$ cat config.mk
export PLATFORM = asap7
export DESIGN_NAME = bg_code_capture
export DESIGN_NICKNAME = d
export VERILOG_FILES = /design/src/rtl/bg_pkg.sv /design/src/rtl/bg_code_cmp.sv /design/src/rtl/bg_code_capture.sv
export SDC_FILE = /design/constraint.sdc
export NUM_CORES = 1
export LEC_CHECK = 0
export ABC_CLOCK_PERIOD_IN_PS = 1170
export BUFFER_PORTS_ARGS = -buffer_cell BUFx4_ASAP7_75t_R
export CAP_MARGIN = 40
export CORE_UTILIZATION = 65
export CORNER = TC
export CTS_CLUSTER_SIZE = 30
export DETAILED_ROUTE_END_ITERATION = 10
export PLACE_DENSITY_LB_ADDON = 0.2
export SKIP_CTS_REPAIR_TIMING = 1
export SYNTH_ARGS = -nofsm -noshare
export SYNTH_HDL_FRONTEND = slang
export SYNTH_SLANG_ARGS = --single-unit
$ cat constraint.sdc
# times in ps, capacitances in fF
create_clock -name clk -period 1170 [get_ports clk]
set_input_delay 58.5 -clock clk [delete_from_list [all_inputs] [get_ports clk]]
set_output_delay 58.5 -clock clk [all_outputs]
set_load 2 [all_outputs]
$ cat src/rtl/bg_pkg.sv
// bg_pkg: shared types for the bandgap trim-code capture block.
`default_nettype none

package bg_pkg;

  typedef enum logic [1:0] {
    ST_OFF    = 2'd0,
    ST_ACQ    = 2'd1,
    ST_LOCKED = 2'd2
  } bg_state_e;

  typedef struct packed {
    logic [7:0] coarse;
    logic [7:0] fine;
  } bg_code_t;

  localparam int TMR_W = 13;

endpackage

`default_nettype wire

$ cat src/rtl/bg_code_cmp.sv
// bg_code_cmp: combinational consistency check of a sample against a reference code.
`default_nettype none

module bg_code_cmp
  import bg_pkg::*;
#(
  parameter int FINE_TOL = 2
) (
  input  bg_code_t sample,
  input  bg_code_t ref_code,
  output logic     consistent
);

  logic signed [8:0] fine_diff;
  logic        [8:0] fine_mag;

  // 9-bit signed difference so the magnitude never wraps across 0/255
  always_comb begin
    fine_diff  = $signed({1'b0, sample.fine}) - $signed({1'b0, ref_code.fine});
    fine_mag   = fine_diff[8] ? $unsigned(-fine_diff) : $unsigned(fine_diff);
    consistent = (sample.coarse == ref_code.coarse) && (fine_mag <= 9'(FINE_TOL));
  end

endmodule

`default_nettype wire

$ cat src/rtl/bg_code_capture.sv
// bg_code_capture: qualifies SAR trim codes, locks, monitors drift, hands off via req/ack.
// Optional macro BG_CODE_CAPTURE_AVG_EN: locked fine code is the rounded run average.
`default_nettype none

module bg_code_capture
  import bg_pkg::*;
#(
  parameter int LOCK_CNT    = 4,
  parameter int FINE_TOL    = 2,
  parameter int DRIFT_CNT   = 3,
  parameter int TIMEOUT_CYC = 4096
) (
  input  logic        clk,
  input  logic        reset_n,
  input  logic        pwrup,
  input  logic        valid,
  input  logic [7:0]  idacCoarse,
  input  logic [7:0]  idacFine,
  input  logic        err_clr,
  input  logic        code_ack,
  output logic [15:0] code_out,
  output logic        code_req,
  output logic        locked,
  output logic        drift_err,
  output logic        timeout,
  output logic [1:0]  state
);

  bg_state_e          st;
  logic               valid_q;
  logic               has_ref;
  bg_code_t           ref_code;
  logic [4:0]         match_cnt;
  logic [7:0]         drift_cnt;
  logic [TMR_W-1:0]   tmr;

  bg_code_t           sample;
  bg_code_t           cmp_ref;
  logic               consistent;
  logic               sample_evt;
  logic               ref_load;
  logic               run_inc;
  logic [7:0]         lock_fine;

  assign sample     = '{coarse: idacCoarse, fine: idacFine};
  assign sample_evt = valid & ~valid_q;
  assign cmp_ref    = (st == ST_LOCKED) ? bg_code_t'(code_out) : ref_code;
  assign ref_load   = (st == ST_ACQ) && sample_evt && (!has_ref || !consistent);
  assign run_inc    = (st == ST_ACQ) && sample_evt && has_ref && consistent;
  assign state      = st;

  bg_code_cmp #(.FINE_TOL(FINE_TOL)) u_cmp (
    .sample     (sample),
    .ref_code   (cmp_ref),
    .consistent (consistent)
  );

`ifdef BG_CODE_CAPTURE_AVG_EN
  localparam int ACC_W     = 12;
  localparam int AVG_SHIFT = $clog2(LOCK_CNT);

  logic [ACC_W-1:0] acc;
  logic [ACC_W-1:0] acc_sum;

  assign acc_sum   = acc + ACC_W'(sample.fine);
  assign lock_fine = 8'((acc_sum + ACC_W'(LOCK_CNT / 2)) >> AVG_SHIFT);

  always_ff @(posedge clk or negedge reset_n) begin
    if (!reset_n) begin
      acc <= '0;
    end else if (!pwrup) begin
      acc <= '0;
    end else if (ref_load) begin
      acc <= ACC_W'(sample.fine);
    end else if (run_inc) begin
      acc <= acc_sum;
    end
  end
`else
  assign lock_fine = sample.fine;
`endif

  always_ff @(posedge clk or negedge reset_n) begin
    if (!reset_n) begin
      st        <= ST_OFF;
      valid_q   <= 1'b0;
      has_ref   <= 1'b0;
      ref_code  <= '0;
      match_cnt <= '0;
      drift_cnt <= '0;
      tmr       <= '0;
      code_out  <= '0;
      code_req  <= 1'b0;
      locked    <= 1'b0;
      drift_err <= 1'b0;
      timeout   <= 1'b0;
    end else begin
      valid_q <= valid;
      // Clear first so a same-cycle set event below takes priority
      if (err_clr) begin
        drift_err <= 1'b0;
        timeout   <= 1'b0;
      end
      if (!pwrup) begin
        st        <= ST_OFF;
        locked    <= 1'b0;
        code_req  <= 1'b0;
        has_ref   <= 1'b0;
        match_cnt <= '0;
        drift_cnt <= '0;
        tmr       <= '0;
      end else begin
        if (st == ST_OFF || sample_evt) begin
          tmr <= '0;
        end else if (tmr != TMR_W'(TIMEOUT_CYC)) begin
          tmr <= tmr + 1'b1;
          if (tmr == TMR_W'(TIMEOUT_CYC - 1)) timeout <= 1'b1;
        end

        if (code_req && code_ack) code_req <= 1'b0;

        case (st)
          ST_OFF: begin
            st        <= ST_ACQ;
            has_ref   <= 1'b0;
            match_cnt <= '0;
          end
          ST_ACQ: begin
            if (ref_load) begin
              ref_code  <= sample;
              has_ref   <= 1'b1;
              match_cnt <= 5'd1;
            end else if (run_inc) begin
              match_cnt <= match_cnt + 5'd1;
              if (match_cnt == 5'(LOCK_CNT - 1)) begin
                st        <= ST_LOCKED;
                code_out  <= {sample.coarse, lock_fine};
                locked    <= 1'b1;
                code_req  <= 1'b1;
                drift_cnt <= '0;
              end
            end
          end
          ST_LOCKED: begin
            if (sample_evt) begin
              if (consistent) begin
                drift_cnt <= '0;
              end else if (drift_cnt == 8'(DRIFT_CNT - 1)) begin
                st        <= ST_ACQ;
                locked    <= 1'b0;
                code_req  <= 1'b0;
                drift_err <= 1'b1;
                has_ref   <= 1'b0;
                match_cnt <= '0;
                drift_cnt <= '0;
              end else begin
                drift_cnt <= drift_cnt + 8'd1;
              end
            end
          end
          default: st <= ST_OFF;
        endcase
      end
    end
  end

endmodule

`default_nettype wire

$ cat asap7_excerpts/config.mk
# Some lines of asap7/config.mk
# The design's config.mk overrides what is set with ?=.
export DONT_USE_CELLS          = *x1p*_ASAP7* *xp*_ASAP7*
export DONT_USE_CELLS          += SDF* ICG*
export MIN_ROUTING_LAYER       ?= M2
export MIN_CLK_ROUTING_LAYER   ?= M4
export MAX_ROUTING_LAYER       ?= M7
$ cat asap7_excerpts/tech.lef
# Some lines of asap7/lef/asap7_tech_1x_201209.lef
LAYER M1
  TYPE ROUTING ;
  DIRECTION VERTICAL ;
  PITCH 0.036 ;
  WIDTH 0.018 ;
END M1
LAYER M2
  TYPE ROUTING ;
  DIRECTION HORIZONTAL ;
  WIDTH 0.018 ;
  PITCH 0.045 0.036 ;
END M2
LAYER M3
  TYPE ROUTING ;
  DIRECTION VERTICAL ;
  PITCH 0.036 ;
  WIDTH 0.018 ;
END M3
LAYER M4
  TYPE ROUTING ;
  DIRECTION HORIZONTAL ;
  PITCH 0.048 ;
  WIDTH 0.024 ;
END M4
LAYER M5
  TYPE ROUTING ;
  DIRECTION VERTICAL ;
  PITCH 0.048 ;
  WIDTH 0.024 ;
END M5
LAYER M6
  TYPE ROUTING ;
  DIRECTION HORIZONTAL ;
  PITCH 0.064 ;
  WIDTH 0.032 ;
END M6
LAYER M7
  TYPE ROUTING ;
  DIRECTION VERTICAL ;
  PITCH 0.064 ;
  WIDTH 0.032 ;
  TYPE ROUTING ;
  DIRECTION VERTICAL ;
END M7
# Some lines of asap7/lef/asap7sc7p5t_28_R_1x_220121a.lef
SITE asap7sc7p5t
  CLASS CORE ;
  SIZE 0.054 BY 0.270 ;
END asap7sc7p5t
$ cat asap7_excerpts/setRC.tcl
# Some lines of asap7/setRC.tcl
# kohm/um and fF/um, for estimates until the routed wires are extracted.
set_layer_rc -layer M2 -resistance 4.62311E-02 -capacitance 1.84542E-01
set_layer_rc -layer M3 -resistance 3.63251E-02 -capacitance 1.53955E-01
set_layer_rc -layer M4 -resistance 2.03083E-02 -capacitance 1.89434E-01
set_layer_rc -layer M5 -resistance 1.93005E-02 -capacitance 1.71593E-01
set_layer_rc -layer M6 -resistance 1.18619E-02 -capacitance 1.76146E-01
set_layer_rc -layer M7 -resistance 1.25311E-02 -capacitance 1.47030E-01
set_wire_rc -signal -resistance 3.23151E-02 -capacitance 1.73323E-01
set_wire_rc -clock -resistance 5.13971E-02 -capacitance 1.44549E-01
$ cat asap7_excerpts/cells.lib
/* An excerpt, not the whole library; the values are those that the flow read. Cells: for some kinds
   of gate, the type with the most total area after synthesis (run 1). Some cells of the worst setup
   path after synthesis (run 1) are included. Some of that path's arcs have their delay table, in
   full. Where several tables fit an arc's edges, the slowest sets its delay; tables that set no
   delay on this path are left out. All files have the units and conditions of the first. Everything
   else is left out. */
/* asap7/lib/NLDM/asap7sc7p5t_INVBUF_RVT_TT_nldm_220122.lib.gz */
library (asap7sc7p5t_INVBUF_RVT_TT_nldm_211120) {
  delay_model : table_lookup;
  capacitive_load_unit (1,ff);
  leakage_power_unit : "1pW";
  time_unit : "1ps";
  voltage_unit : "1V";
  nom_temperature : 25;
  nom_voltage : 0.7;
  operating_conditions (PVT_0P7V_25C) {
    process : 1;
    temperature : 25;
    voltage : 0.7;
  }
  lu_table_template (delay_template_7x7_x1) {
    variable_1 : input_net_transition;
    variable_2 : total_output_net_capacitance;
  }
  cell (INVx2_ASAP7_75t_R) {
    area : 0.05832;
    pin (Y) {
      direction : output;
      function : "!A";
      timing () {
        related_pin : "A";
        timing_sense : negative_unate;
        timing_type : combinational;
        cell_rise (delay_template_7x7_x1) {
          index_1 ("5, 10, 20, 40, 80, 160, 320");
          index_2 ("1.44, 2.88, 5.76, 11.52, 23.04, 46.08, 92.16");
          values ( \
            "6.49347, 9.41474, 15.2047, 26.5584, 49.3146, 94.8683, 185.85", \
            "8.27935, 11.1874, 16.9408, 28.3718, 51.0889, 96.5722, 187.521", \
            "11.0707, 14.8192, 20.7805, 32.1129, 54.7735, 100.292, 191.147", \
            "14.8689, 20.0835, 27.8112, 39.6002, 62.1793, 107.58, 198.812", \
            "20.0249, 27.2426, 38.1003, 53.869, 77.4781, 122.866, 213.88", \
            "27.0267, 36.9854, 52.263, 74.0819, 105.708, 153.744, 243.782", \
            "36.7686, 50.5268, 71.2707, 101.886, 145.512, 209.626, 305.512" \
          );
        }
      }
    }
    pin (A) {
      direction : input;
      capacitance : 1.19281;
    }
  }
}
/* asap7/lib/NLDM/asap7sc7p5t_OA_RVT_TT_nldm_211120.lib.gz */
library (asap7sc7p5t_OA_RVT_TT_nldm_211120) {
  lu_table_template (delay_template_7x7_x1) {
    variable_1 : input_net_transition;
    variable_2 : total_output_net_capacitance;
  }
  cell (OA211x2_ASAP7_75t_R) {
    area : 0.11664;
    pin (Y) {
      direction : output;
      function : "(A1 * B * C) + (A2 * B * C)";
      timing () {
        related_pin : "C";
        timing_sense : positive_unate;
        timing_type : combinational;
        when : "(A1 * A2 * B)";
        cell_fall (delay_template_7x7_x1) {
          index_1 ("5, 10, 20, 40, 80, 160, 320");
          index_2 ("1.44, 2.88, 5.76, 11.52, 23.04, 46.08, 92.16");
          values ( \
            "37.0058, 41.0607, 47.5157, 58.1901, 77.7215, 115.512, 190.652", \
            "38.6479, 42.7264, 49.1665, 59.8445, 79.4002, 117.215, 192.336", \
            "42.104, 46.1781, 52.5883, 63.3702, 82.926, 120.724, 195.861", \
            "49.774, 53.8421, 60.2916, 71.0875, 90.6308, 128.458, 203.58", \
            "64.0913, 68.2256, 74.6866, 85.4773, 104.973, 142.811, 217.838", \
            "86.499, 91.0953, 98.195, 109.334, 129.061, 166.855, 241.953", \
            "118.42, 123.889, 131.769, 143.737, 163.894, 201.632, 276.585" \
          );
        }
      }
    }
    pin (A1) {
      direction : input;
      capacitance : 0.488092;
    }
    pin (A2) {
      direction : input;
      capacitance : 0.516908;
    }
    pin (B) {
      direction : input;
      capacitance : 0.393812;
    }
    pin (C) {
      direction : input;
      capacitance : 0.404454;
    }
  }
  cell (OA21x2_ASAP7_75t_R) {
    area : 0.10206;
    leakage_power () {
      value : 177.822;
    }
    pin (Y) {
      direction : output;
      function : "(A1 * B) + (A2 * B)";
    }
    pin (A1) {
      direction : input;
      capacitance : 0.554684;
    }
    pin (A2) {
      direction : input;
      capacitance : 0.584891;
    }
    pin (B) {
      direction : input;
      capacitance : 0.572654;
    }
  }
}
/* asap7/lib/NLDM/asap7sc7p5t_SEQ_RVT_TT_nldm_220123.lib */
library (asap7sc7p5t_SEQ_RVT_TT_nldm_220123) {
  lu_table_template (delay_template_7x7) {
    variable_1 : input_net_transition;
    variable_2 : total_output_net_capacitance;
  }
  cell (DFFASRHQNx1_ASAP7_75t_R) {
    area : 0.37908;
    leakage_power () {
      value : 288.555;
    }
    pin (QN) {
      direction : output;
      function : "IQN";
      timing () {
        related_pin : "CLK";
        timing_sense : non_unate;
        timing_type : rising_edge;
        cell_fall (delay_template_7x7) {
          index_1 ("5, 10, 20, 40, 80, 160, 320");
          index_2 ("0.72, 1.44, 2.88, 5.76, 11.52, 23.04, 46.08");
          values ( \
            "52.3163, 58.133, 67.2161, 80.6453, 102.26, 141.037, 216.121", \
            "54.0278, 59.8579, 68.9454, 82.3745, 103.994, 142.767, 217.848", \
            "57.3852, 63.2169, 72.3062, 85.7377, 107.359, 146.133, 221.215", \
            "63.0432, 68.8819, 77.9739, 91.4094, 113.046, 151.79, 226.828", \
            "71.2421, 77.1001, 86.1947, 99.6339, 121.274, 160.028, 235.072", \
            "82.509, 88.3227, 97.4044, 110.844, 132.466, 171.227, 246.26", \
            "97.6352, 103.419, 112.47, 125.896, 147.549, 186.348, 261.403" \
          );
        }
      }
    }
    pin (CLK) {
      direction : input;
      capacitance : 0.462899;
    }
    pin (D) {
      direction : input;
      capacitance : 0.561679;
    }
    pin (RESETN) {
      direction : input;
      capacitance : 0.73979;
    }
    pin (SETN) {
      direction : input;
      capacitance : 1.07945;
    }
    ff (IQN,IQNN) {
      clear : "!SETN";
      clocked_on : "CLK";
      next_state : "!D";
      preset : "!RESETN";
    }
  }
}
/* asap7/lib/NLDM/asap7sc7p5t_SIMPLE_RVT_TT_nldm_211120.lib.gz */
library (asap7sc7p5t_SIMPLE_RVT_TT_nldm_211120) {
  cell (AND4x1_ASAP7_75t_R) {
    area : 0.10206;
    leakage_power () {
      value : 92.1278;
    }
    pin (Y) {
      direction : output;
      function : "(A * B * C * D)";
    }
    pin (A) {
      direction : input;
      capacitance : 0.59462;
    }
    pin (B) {
      direction : input;
      capacitance : 0.552521;
    }
    pin (C) {
      direction : input;
      capacitance : 0.549304;
    }
    pin (D) {
      direction : input;
      capacitance : 0.567779;
    }
  }
  cell (NAND2x1_ASAP7_75t_R) {
    area : 0.08748;
    leakage_power () {
      value : 91.2355;
    }
    pin (Y) {
      direction : output;
      function : "(!A) + (!B)";
    }
    pin (A) {
      direction : input;
      capacitance : 0.990183;
    }
    pin (B) {
      direction : input;
      capacitance : 0.990331;
    }
  }
}
Cells and area after synthesis (run 1), for the excerpt's cell types
instances and area
  library cell                   number  area of all instances (um^2)
  DFFASRHQNx1                    66      25.019
  NAND2x1                        57      4.986
  OA21x2                         47      4.797
  AND4x1                         29      2.960
  OA211x2                        14      1.633
  INVx2                          1       0.058
  types not in the excerpt (40)  294     29.000
  total                          508     68.453

Cell delays on the worst setup path before layout (run 1)
Ideal clock, no wire load.

launch
  path kind = flip-flop to flip-flop
  launch clock arrival = 0.0 ps

arcs
  library cell  timing arc  edges       slew at the input (ps)  fanout  load (fF)  cell delay (ps)
  DFFASRHQNx1   CLK->QN     rise->fall  0.0                     8       4.91       75.0
  INVx2         A->Y        fall->rise  51.1                    4       2.86       22.0
  AND4x1        C->Y        rise->rise  25.2                    4       2.44       41.8
  OR2x2         B->Y        rise->rise  30.3                    1       1.49       25.9
  FAx1          CI->CON     rise->fall  11.7                    7       4.58       38.8
  OA211x2       C->Y        fall->fall  70.8                    1       0.55       58.2
  OR3x1         B->Y        fall->fall  13.6                    2       1.57       33.5
  AND4x1        C->Y        fall->fall  17.7                    2       1.10       21.4
  OA211x2       A2->Y       fall->fall  11.1                    3       2.06       34.9
  NOR2x1        B->Y        fall->rise  17.7                    4       2.42       19.0
  AO32x1        B2->Y       rise->rise  26.6                    2       1.06       29.3
  AND4x1        A->Y        rise->rise  16.9                    2       1.09       31.5
  AND5x1        E->Y        rise->rise  17.8                    2       1.76       46.5
  OA21x2        A1->Y       rise->rise  25.5                    4       2.77       30.8
  BUFx6f        A->Y        rise->rise  18.1                    10      9.25       24.1
  AND4x1        B->Y        rise->rise  17.9                    1       0.57       29.9
  AO21x2        B->Y        rise->rise  13.6                    1       0.56       16.6

end of the path
  arrival = 579.2 ps
  required time = 1151.3 ps
  setup slack = 572.0 ps

==> results of run 1 <==
[kinds of logic after synthesis]
logic type	count (synthesis)	share of synthesized area
DFF	66	0.365
other	1	0.000639
and+or+nand+nor	217	0.297
AOI/OAI and AO/OA	132	0.228
adders and majority gates	2	0.00490
buffers and inverters	74	0.0658
xor gates and xnor gates	16	0.0377
[where the power goes]
part           switching [mW]  total [mW]  internal, mW
sequential             0.0127      0.0780        0.0653
clock                  0.0241      0.0430        0.0189
combinational          0.0942       0.181        0.0873
[per-layer routing]
| layer | GRT usage | up-vias |
|---|---|---|
| M7 | 0 | - |
| M6 | 0 | 0 |
| M5 | 0.0257 | 0 |
| M4 | 0.0305 | 39 |
| M3 | 0.228 | 352 |
| M2 | 0.243 | 2860 |
| M1 | - | 1938 |
[final timing paths]
| kind | from | to | slack [ps] | cells after the start |
|---|---|---|---|---|
| min in group clk | valid | valid_q | 14 | 2 |
| min reg2reg | timeout | timeout | 55 | 1 |
| min | reset_n | code_out[10] | 12 | 1 |
| max in group asynchronous | reset_n | locked | 1104 | 1 |
| max reg2reg | state[1] | match_cnt[2] | 274 | 16 |
| max | state[1] | match_cnt[2] | 274 | 16 |
[synthesized netlist by cell type (all sizes together) (5+ instances only)]
cell	count
AO21	23
OR3	21
DFFASRHQN	66
BUF	21
INV	53
AND2	20
OA21	47
NOR2	15
XOR2	9
AO32	6
AND4	30
OAI21	10
XNOR2	7
NAND3	5
OR4	14
AO211	6
AND3	33
OAI22	5
NAND2	59
OR2	15
OA211	14
AOI21	7
AND5	5
[worst max-delay path, delay by kind of cell (launching register included)]
kind / cells / cell delay (ps)
DFF: 1 / 138
adders and majority gates: 1 / 43
AOI/OAI and AO/OA: 5 / 223
buffers and inverters: 2 / 170
and+or+nand+nor: 8 / 300
[area by class of cell]
cell class | instances | area, µm² | share of cell area
sequential | 66 | 25.0 | 0.322
clock buffer | 12 | 1.24 | 0.0160
timing repair buffer | 48 | 4.80 | 0.0618
tie | 66 | 2.89 | 0.0372
multi-input combinational | 367 | 38.9 | 0.501
inverter | 53 | 2.38 | 0.0306
clock inverter | 3 | 0.248 | 0.00319
tap | 74 | 2.16 | 0.0278
[cell usage in the layout (no fill, tap or decap), drive strengths merged, types with 2 or more instances in the layout]
| cell | synthesis | layout |
|---|---|---|
| AOI21 | 7 | 7 |
| INV | 53 | 56 |
| XOR2 | 9 | 9 |
| AO211 | 6 | 6 |
| OAI22 | 5 | 5 |
| AND4 | 30 | 30 |
| DFFASRHQN | 66 | 66 |
| OAI21 | 10 | 10 |
| NAND2 | 59 | 59 |
| TIEHI | 1 | 66 |
| NAND3 | 5 | 5 |
| NOR2 | 15 | 15 |
| AO32 | 6 | 6 |
| AO221 | 3 | 3 |
| OR2 | 15 | 15 |
| AO22 | 4 | 4 |
| BUF | 21 | 60 |
| OR3 | 21 | 21 |
| AND3 | 33 | 33 |
| XNOR2 | 7 | 7 |
| AOI22 | 2 | 2 |
| AND2 | 20 | 20 |
| OA31 | 2 | 2 |
| AND5 | 5 | 5 |
| AO21 | 23 | 23 |
| OA211 | 14 | 14 |
| OR4 | 14 | 14 |
| OA21 | 47 | 47 |
[registers in the layout, summed over array words and instances, names as in the netlist]
register	flops
match_cnt	5
tmr	13
valid_q	1
state	2
code_req	1
code_out	16
has_ref	1
ref_code	16
timeout	1
drift_err	1
drift_cnt	8
locked	1
[metrics by stage]
step | setup slack, ps | cell area [µm²] | hold slack [ps] | instances
3_5_place_dp | 288 | 76.0 | 56.6 | 672
5_1_grt | 253 | 77.6 | 6.71 | 689
3_3_place_gp | 306 | 76.0 | 57.2 | 672
4_1_cts | 283 | 77.5 | -5.37 | 687
6_report | 274 | 77.6 | 11.8 | 689
2_1_floorplan | 572 | 71.3 | 37.3 | 573
==> metrics.txt, run 1 <==
Slew @ Worst Pin 196 ps; vias in the first global route about 4.8k; slowest cell on the critical path DFFASRHQNx1; Max Freq roughly 1100 MHz; HPWL after DPL approximately 930 µm; slew margin rel. 0.387; fin crit period 896 ps; Rows 37; global-route wire length before repair between 2000 and 2500 µm; Max Cap Violations 0; total gr overflow 0; Slew Viols, Final 0; Power Density between 3000 and 4000 nW/µm²; RSZ-0062 raised after global routing no; Inserted Diodes 0; M4 wire length 139 µm; Yosys top cell area share 0.365; synthesized flop and latch total 66; Post-DRT Antenna Nets 0; most numerous cell on the critical path AND4x1; Wirelength per Cell 1.89 µm; share of cells above drive strength 1 0.319; synth top area cells DFFASRHQNx1 37%, NAND2x1 7.3%, OA21x2 7.0%, AND4x1 4.3%, AND3x1 4.1%; DR top layer M5; overall power between 300 and 400 µW; area leader, netlist DFFASRHQNx1; WP data arrival 948 ps; fillcell total 542; Initial Util 0.671; drt via density ~7.5; M2 Wirelength around 450 µm; final worst path period share 0.766; root buf cell BUFx2; outcome complete, no violations; die width 12.3 µm; Pleak 60.3 nW; Total GRT Usage 0.108; Async SR Flop Fraction 1.00; drt pass-1 iters 4; CTS tree built; largest net degree at the start of global routing 67; Die ar. 150 µm²; Seq/Total Area, Yosys 0.365; nets@finish 634; Worst-Skew Late Latency 66 ps; Ys Warns 1; CTS clk-pin slew, worst paths 33 ps; syn avg cell area 0.135 µm²; Worst Setup Start Kind flop; final setup violation count 0; I/O Buffers 43; final hold vios 0; Mapped Cells around 510; # DRC 0; CP max stage delay 138 ps; maximum vdd drop around 0.0017 V; Distinct cells, synth 46; clock sinks 66; Post-synth top flop DFFASRHQNx1; CTS max path bufs 2; Core Box Area 102 µm²; critical path required time 1222 ps; CTS Buf Count 9; P&R area growth vs syn 13.4%; critical path class flop to flop; Clock Skew 6.79 ps; final WL 1300 µm; Die Y 12.3 µm; H-tree depth 3; worst hold path type primary input to asynchronous set/reset pin; I/O Pins 44; CP Capture Type flop; critical path, cell by cell INVx2 > AND4x1 > OR2x2 > FAx1 > OA211x2 > OR3x1 > AND4x1 > OA211x2 > NOR2x1 > AO32x1 > AND4x1 > AND3x2 > AO21x1 > BUFx3 > AND5x1 > AO22x2; final core utilization 0.761; Initial DRC Count around 140; crit-path max FO 31; GPL Wtd Cong 0.584; M3 wire len 684 µm; mapped cell area 68.5 µm²; vias post-DR 5189; final setup TNS 0 ps
No activity file was read; power rests on OpenSTA's default activity.
==> inputs of run 2 (changes only) <==
--- a/config.mk
+++ b/config.mk
@@ -5,10 +5,10 @@
 export SDC_FILE = /design/constraint.sdc
 export NUM_CORES = 1
 export LEC_CHECK = 0
-export ABC_CLOCK_PERIOD_IN_PS = 1170
+export ABC_CLOCK_PERIOD_IN_PS = 815
 export BUFFER_PORTS_ARGS = -buffer_cell BUFx4_ASAP7_75t_R
 export CAP_MARGIN = 40
-export CORE_UTILIZATION = 65
+export CORE_UTILIZATION = 55
 export CORNER = TC
 export CTS_CLUSTER_SIZE = 30
 export DETAILED_ROUTE_END_ITERATION = 10
==> constraint.sdc (replaced) <==
# times in ps, capacitances in fF
create_clock -name clk -period 815 [get_ports clk]
set_input_delay 40.75 -clock clk [delete_from_list [all_inputs] [get_ports clk]]
set_output_delay 40.75 -clock clk [all_outputs]
set_load 2 [all_outputs]
==> metrics.txt, run 2 (same netlist as run 1, synthesis figures left out) <==
Total GRT Usage 0.0953; CTS max path bufs 2; crit-path max FO 33; M2 Wirelength 509 µm; Core Box Area 123 µm²; Hold Slack -0.306 ps; worst hold path type primary input to asynchronous set/reset pin; CTS clk-pin slew, worst paths 25 ps; most numerous cell on the critical path AND4x1; Die ar. 173 µm²; drt via density 7.27; Initial Util 0.556; most frequent cells in the layout 66 x DFFASRHQNx1, 66 x TIEHIx1, 57 x NAND2x1; global-route wire length before repair between 2000 and 2500 µm; H-tree depth 3; CP max stage delay 91 ps; I/O Pins 44; WP data arrival 781 ps; GPL Wtd Cong between 0.5 and 0.6; fillcell total 645; Worst Setup Start Kind flop; slew margin rel. 0.441; Max Freq ~1400 MHz; final core utilization 0.643; critical path, cell by cell BUFx3 > AND4x1 > OR2x2 > FAx1 > OA211x2 > OR3x1 > AND4x1 > OA211x2 > NOR2x1 > AO32x1 > AND4x1 > AND3x2 > AO21x1 > BUFx3 > OA21x2; CP Capture Type flop; fin crit period 733 ps; Post-DP Area 76.4 µm²; I/O Buffers 43; critical path class flop to flop; slowest cell on the critical path DFFASRHQNx1; total gr overflow 0; Initial DRC Count 109; final setup violation count 0; Rows 41; final worst path period share 0.900; Inserted Diodes 0; final hold vios 5; violated checks hold timing; Slew Viols, Final 0; clock sinks 66; Largest regs code_out x16, ref_code x16, tmr x13; P&R area growth vs syn 15.7%; final setup TNS 0 ps; largest net degree at the start of global routing 67; Clock Skew 4.51 ps; M3 wire len 663 µm; nets@finish 644; post-route cell area 79.2 µm²; critical path required time approximately 860 ps; root buf cell BUFx4; Die Y 13.2 µm; R2R Setup Slk between 80 and 90 ps; CTS tree built; Slew @ Worst Pin 179 ps; maximum vdd drop about 0.0031 V; outcome complete, but fails checks; M4 wire length 125 µm; HPWL after DPL approximately 940 µm; die width 13.2 µm; share of cells above drive strength 1 0.331; vias in the first global route 4629; RSZ-0062 raised after global routing no; Max Cap Violations 0; Wirelength per Cell around 1.9 µm; final WL 1330 µm; drt pass-1 iters 3; Power Density roughly 5600 nW/µm²; # DRC 0; Worst-Skew Late Latency 65 ps; Post-DRT Antenna Nets 0; Pleak between 60 and 70 nW; CTS Buf Count 9; vias post-DR ~5k
==> run 2: changes by cell type in the layout (fill, tap and decap cells not counted), sizes merged <==
cell / previous run / this run
INV: 56 / 58
CKINVDC: 0 / 2
BUF: 60 / 67
==> run 2: metal layers <==
layer	track usage	part of all wire
M5	0.0306	0.026
M2	0.230	0.38
M3	0.185	0.50
M7	0	0
M4	0.0236	0.094
M6	0	0
==> run 2: layout make-up <==
| class | count | area (µm²) | area share |
|---|---|---|---|
| clock buffer | 9 | 0.919 | 0.0116 |
| inverter | 53 | 2.38 | 0.0300 |
| tap | 82 | 2.39 | 0.0302 |
| multi-input combinational | 367 | 38.9 | 0.491 |
| timing repair buffer | 58 | 5.61 | 0.0709 |
| sequential | 66 | 25.0 | 0.316 |
| tie | 66 | 2.89 | 0.0364 |
| clock inverter | 7 | 1.14 | 0.0144 |
==> run 2: report_power, final <==
part           switching (mW)  internal [mW]  total [mW]
Combinational           0.134          0.128       0.262
Clock                  0.0425         0.0252      0.0678
Sequential             0.0176         0.0940       0.112
Total                   0.194          0.247       0.441
==> run 2: path summary, 6_finish.rpt <==
path | from | to | depth (start not counted)
setup / recovery | state[0] | ref_code[9] | 15
hold / removal | reset_n | match_cnt[0] | 1
setup reg to reg | state[0] | ref_code[9] | 15
hold reg to reg | timeout | timeout | 1
max in group asynchronous | reset_n | ref_code[5] | 1
min in group clk | idacCoarse[2] | code_out[10] | 2
==> run 2: critical path, delay by kind of cell (launching register included) <==
family	cells	cell delay [ps]
buffers and inverters	2	119
and+or+nand+nor	7	239
AOI/OAI and AO/OA	5	208
adders and majority gates	1	44
DFF	1	91
==> run 2: through the flow <==
step | setup WS [ps] | std cells | power [mW] | hold slack [ps]
2_1_floorplan | 217 | 573 | 0.351 | 19.6
3_3_place_gp | 113 | 682 | 0.369 | 54.0
3_5_place_dp | 97.4 | 682 | 0.372 | 53.9
4_1_cts | 92.8 | 698 | 0.440 | -20.5
5_1_grt | 63.9 | 708 | 0.457 | -3.10
6_report | 81.9 | 708 | 0.441 | -0.306
==> inputs of run 3 (changes only) <==
--- a/config.mk
+++ b/config.mk
@@ -5,6 +5,7 @@
 export SDC_FILE = /design/constraint.sdc
 export NUM_CORES = 1
 export LEC_CHECK = 0
+export ABC_AREA = 0
 export ABC_CLOCK_PERIOD_IN_PS = 815
 export BUFFER_PORTS_ARGS = -buffer_cell BUFx4_ASAP7_75t_R
 export CAP_MARGIN = 40
@@ -12,6 +13,7 @@
 export CORNER = TC
 export CTS_CLUSTER_SIZE = 30
 export DETAILED_ROUTE_END_ITERATION = 10
+export HOLD_SLACK_MARGIN = 10.0
 export PLACE_DENSITY_LB_ADDON = 0.2
 export SKIP_CTS_REPAIR_TIMING = 1
 export SYNTH_ARGS = -nofsm -noshare
==> metrics.txt, run 3 (same netlist as run 1, synthesis figures left out) <==
worst hold path type primary input to asynchronous set/reset pin; vias in the first global route roughly 4.6k; final WL 1330 µm; Rows 41; slowest cell on the critical path DFFASRHQNx1; Inserted Diodes 0; H-tree depth 3; clock sinks 66; # DRC 0; global-route wire length before repair roughly 2200 µm; drt via density approximately 7; CP max stage delay 91 ps; most frequent cells in the layout 66 x DFFASRHQNx1, 66 x TIEHIx1, 57 x NAND2x1; Initial Util 0.556; Clock Skew 4.19 ps; Post-DRT Antenna Nets 0; Power Density 5510 nW/µm²; share of cells above drive strength 1 0.343; Buf/Inv on CP 2; Wirelength per Cell 1.85 µm; die width 13.2 µm; sw frac 0.439; Crit path max-delay family simple AND/OR/NAND/NOR gates; crit-path max FO 33; overall power about 440 µW; I/O Buffers 43; Clock power frac 0.153; final core utilization 0.650; final worst path period share 0.900; CTS clk-pin slew, worst paths about 25 ps; largest net degree at the start of global routing 67; M3 wire len 658 µm; Int Power 248 µW; Slew @ Worst Pin 177 ps; maximum vdd drop around 0.0031 V; drt pass-1 iters 4; final hold vios 0; RSZ-0062 raised after global routing no; combinational share of power 0.594; Initial DRC Count 89; slew margin rel. 0.446; Worst-Skew Late Latency between 60 and 70 ps; Total GRT Usage 0.0953; CTS Buf Count 9; most numerous cell on the critical path AND4x1; M2 Wirelength between 500 and 600 µm; Psw 194 µW; HPWL after DPL 942 µm; critical path class flop to flop; WP data arrival 781 ps; final setup violation count 0; Max Freq between 1000 and 1500 MHz; total gr overflow 0; Worst Setup Start Kind flop; GPL Wtd Cong 0.545; Pleak 62.3 nW; nets@finish about 660; fin crit period 734 ps; Die ar. 173 µm²; critical path required time ~860 ps; Die Y about 13 µm; final setup TNS 0 ps; P&R area growth vs syn 17.0%; Core Box Area 123 µm²; critical path, cell by cell BUFx3 > AND4x1 > OR2x2 > FAx1 > OA211x2 > OR3x1 > AND4x1 > OA211x2 > NOR2x1 > AO32x1 > AND4x1 > AND3x2 > AO21x1 > BUFx3 > OA21x2; outcome complete, no violations; vias post-DR 5169; I/O Pins 44; Flop pwr share 0.253; M4 wire length about 120 µm; CP Capture Type flop; Max Cap Violations 0; CTS max path bufs 2; Largest regs code_out x16, ref_code x16, tmr x13; CTS tree built; Slew Viols, Final 0; root buf cell BUFx4
## run 3: metal layers
| metal | share of wire | global-route usage | vias to the layer above |
|---|---|---|---|
| M1 | - | - | 1983 |
| M2 | 0.39 | 0.230 | 2828 |
| M3 | 0.49 | 0.185 | 323 |
| M4 | 0.092 | 0.0236 | 35 |
| M5 | 0.028 | 0.0306 | 0 |
| M6 | 0 | 0 | 0 |
| M7 | 0 | 0 | - |
## run 3: through the flow
step | hold slack (ps) | instance area [µm²] | std cells | setup slack [ps]
2_1_floorplan | 19.6 | 71.3 | 573 | 217
3_3_place_gp | 54.0 | 76.4 | 682 | 113
3_5_place_dp | 53.9 | 76.4 | 682 | 97.4
4_1_cts | -20.5 | 78.5 | 698 | 92.8
5_1_grt | 12.1 | 80.1 | 720 | 63.9
6_report | 15.0 | 80.1 | 720 | 81.2
## run 3: layout make-up
| class | count | area, µm² |
|---|---|---|
| Clock buffer | 9 | 0.919 |
| Sequential cell | 66 | 25.0 |
| Clock inverter | 7 | 1.14 |
| Timing Repair Buffer | 70 | 6.49 |
| Tap cell | 82 | 2.39 |
| Inverter | 53 | 2.38 |
| Multi-Input combinational cell | 367 | 38.9 |
| Fill cell | 646 | 43.0 |
| Tie cell | 66 | 2.89 |
## run 3: path summary, 6_finish.rpt
| kind | startpoint | end | slack (ps) | cells past startpoint |
|---|---|---|---|---|
| worst min-delay path | reset_n | match_cnt[3] | 15 | 2 |
| max in group asynchronous | reset_n | ref_code[5] | 750 | 2 |
| worst min register to register | timeout | timeout | 54 | 1 |
| min in group clk | valid | valid_q | 17 | 3 |
| worst max-delay path | state[0] | ref_code[9] | 81 | 15 |
| worst max register to register | state[0] | ref_code[9] | 81 | 15 |
## run 3: worst reg2reg max path, stage by stage (launching register included)
cell and delay [ps]:
DFFASRHQNx1 91, BUFx3 58, AND4x1 53, OR2x2 27, FAx1 44, OA211x2 63
OR3x1 36, AND4x1 24, OA211x2 36, NOR2x1 22, AO32x1 32, AND4x1 34
AND3x2 44, AO21x1 37, BUFx3 62, OA21x2 52
## run 3: power by group through the flow
| stage | logic [mW] | registers (mW) | clock network [mW] |
|---|---|---|---|
| 2_1_floorplan | 0.240 | 0.110 | 0 |
| 3_3_place_gp | 0.256 | 0.113 | 0 |
| 3_5_place_dp | 0.258 | 0.114 | 0 |
| 4_1_cts | 0.259 | 0.112 | 0.0688 |
| 5_1_grt | 0.273 | 0.113 | 0.0722 |
| 6_report | 0.262 | 0.112 | 0.0676 |
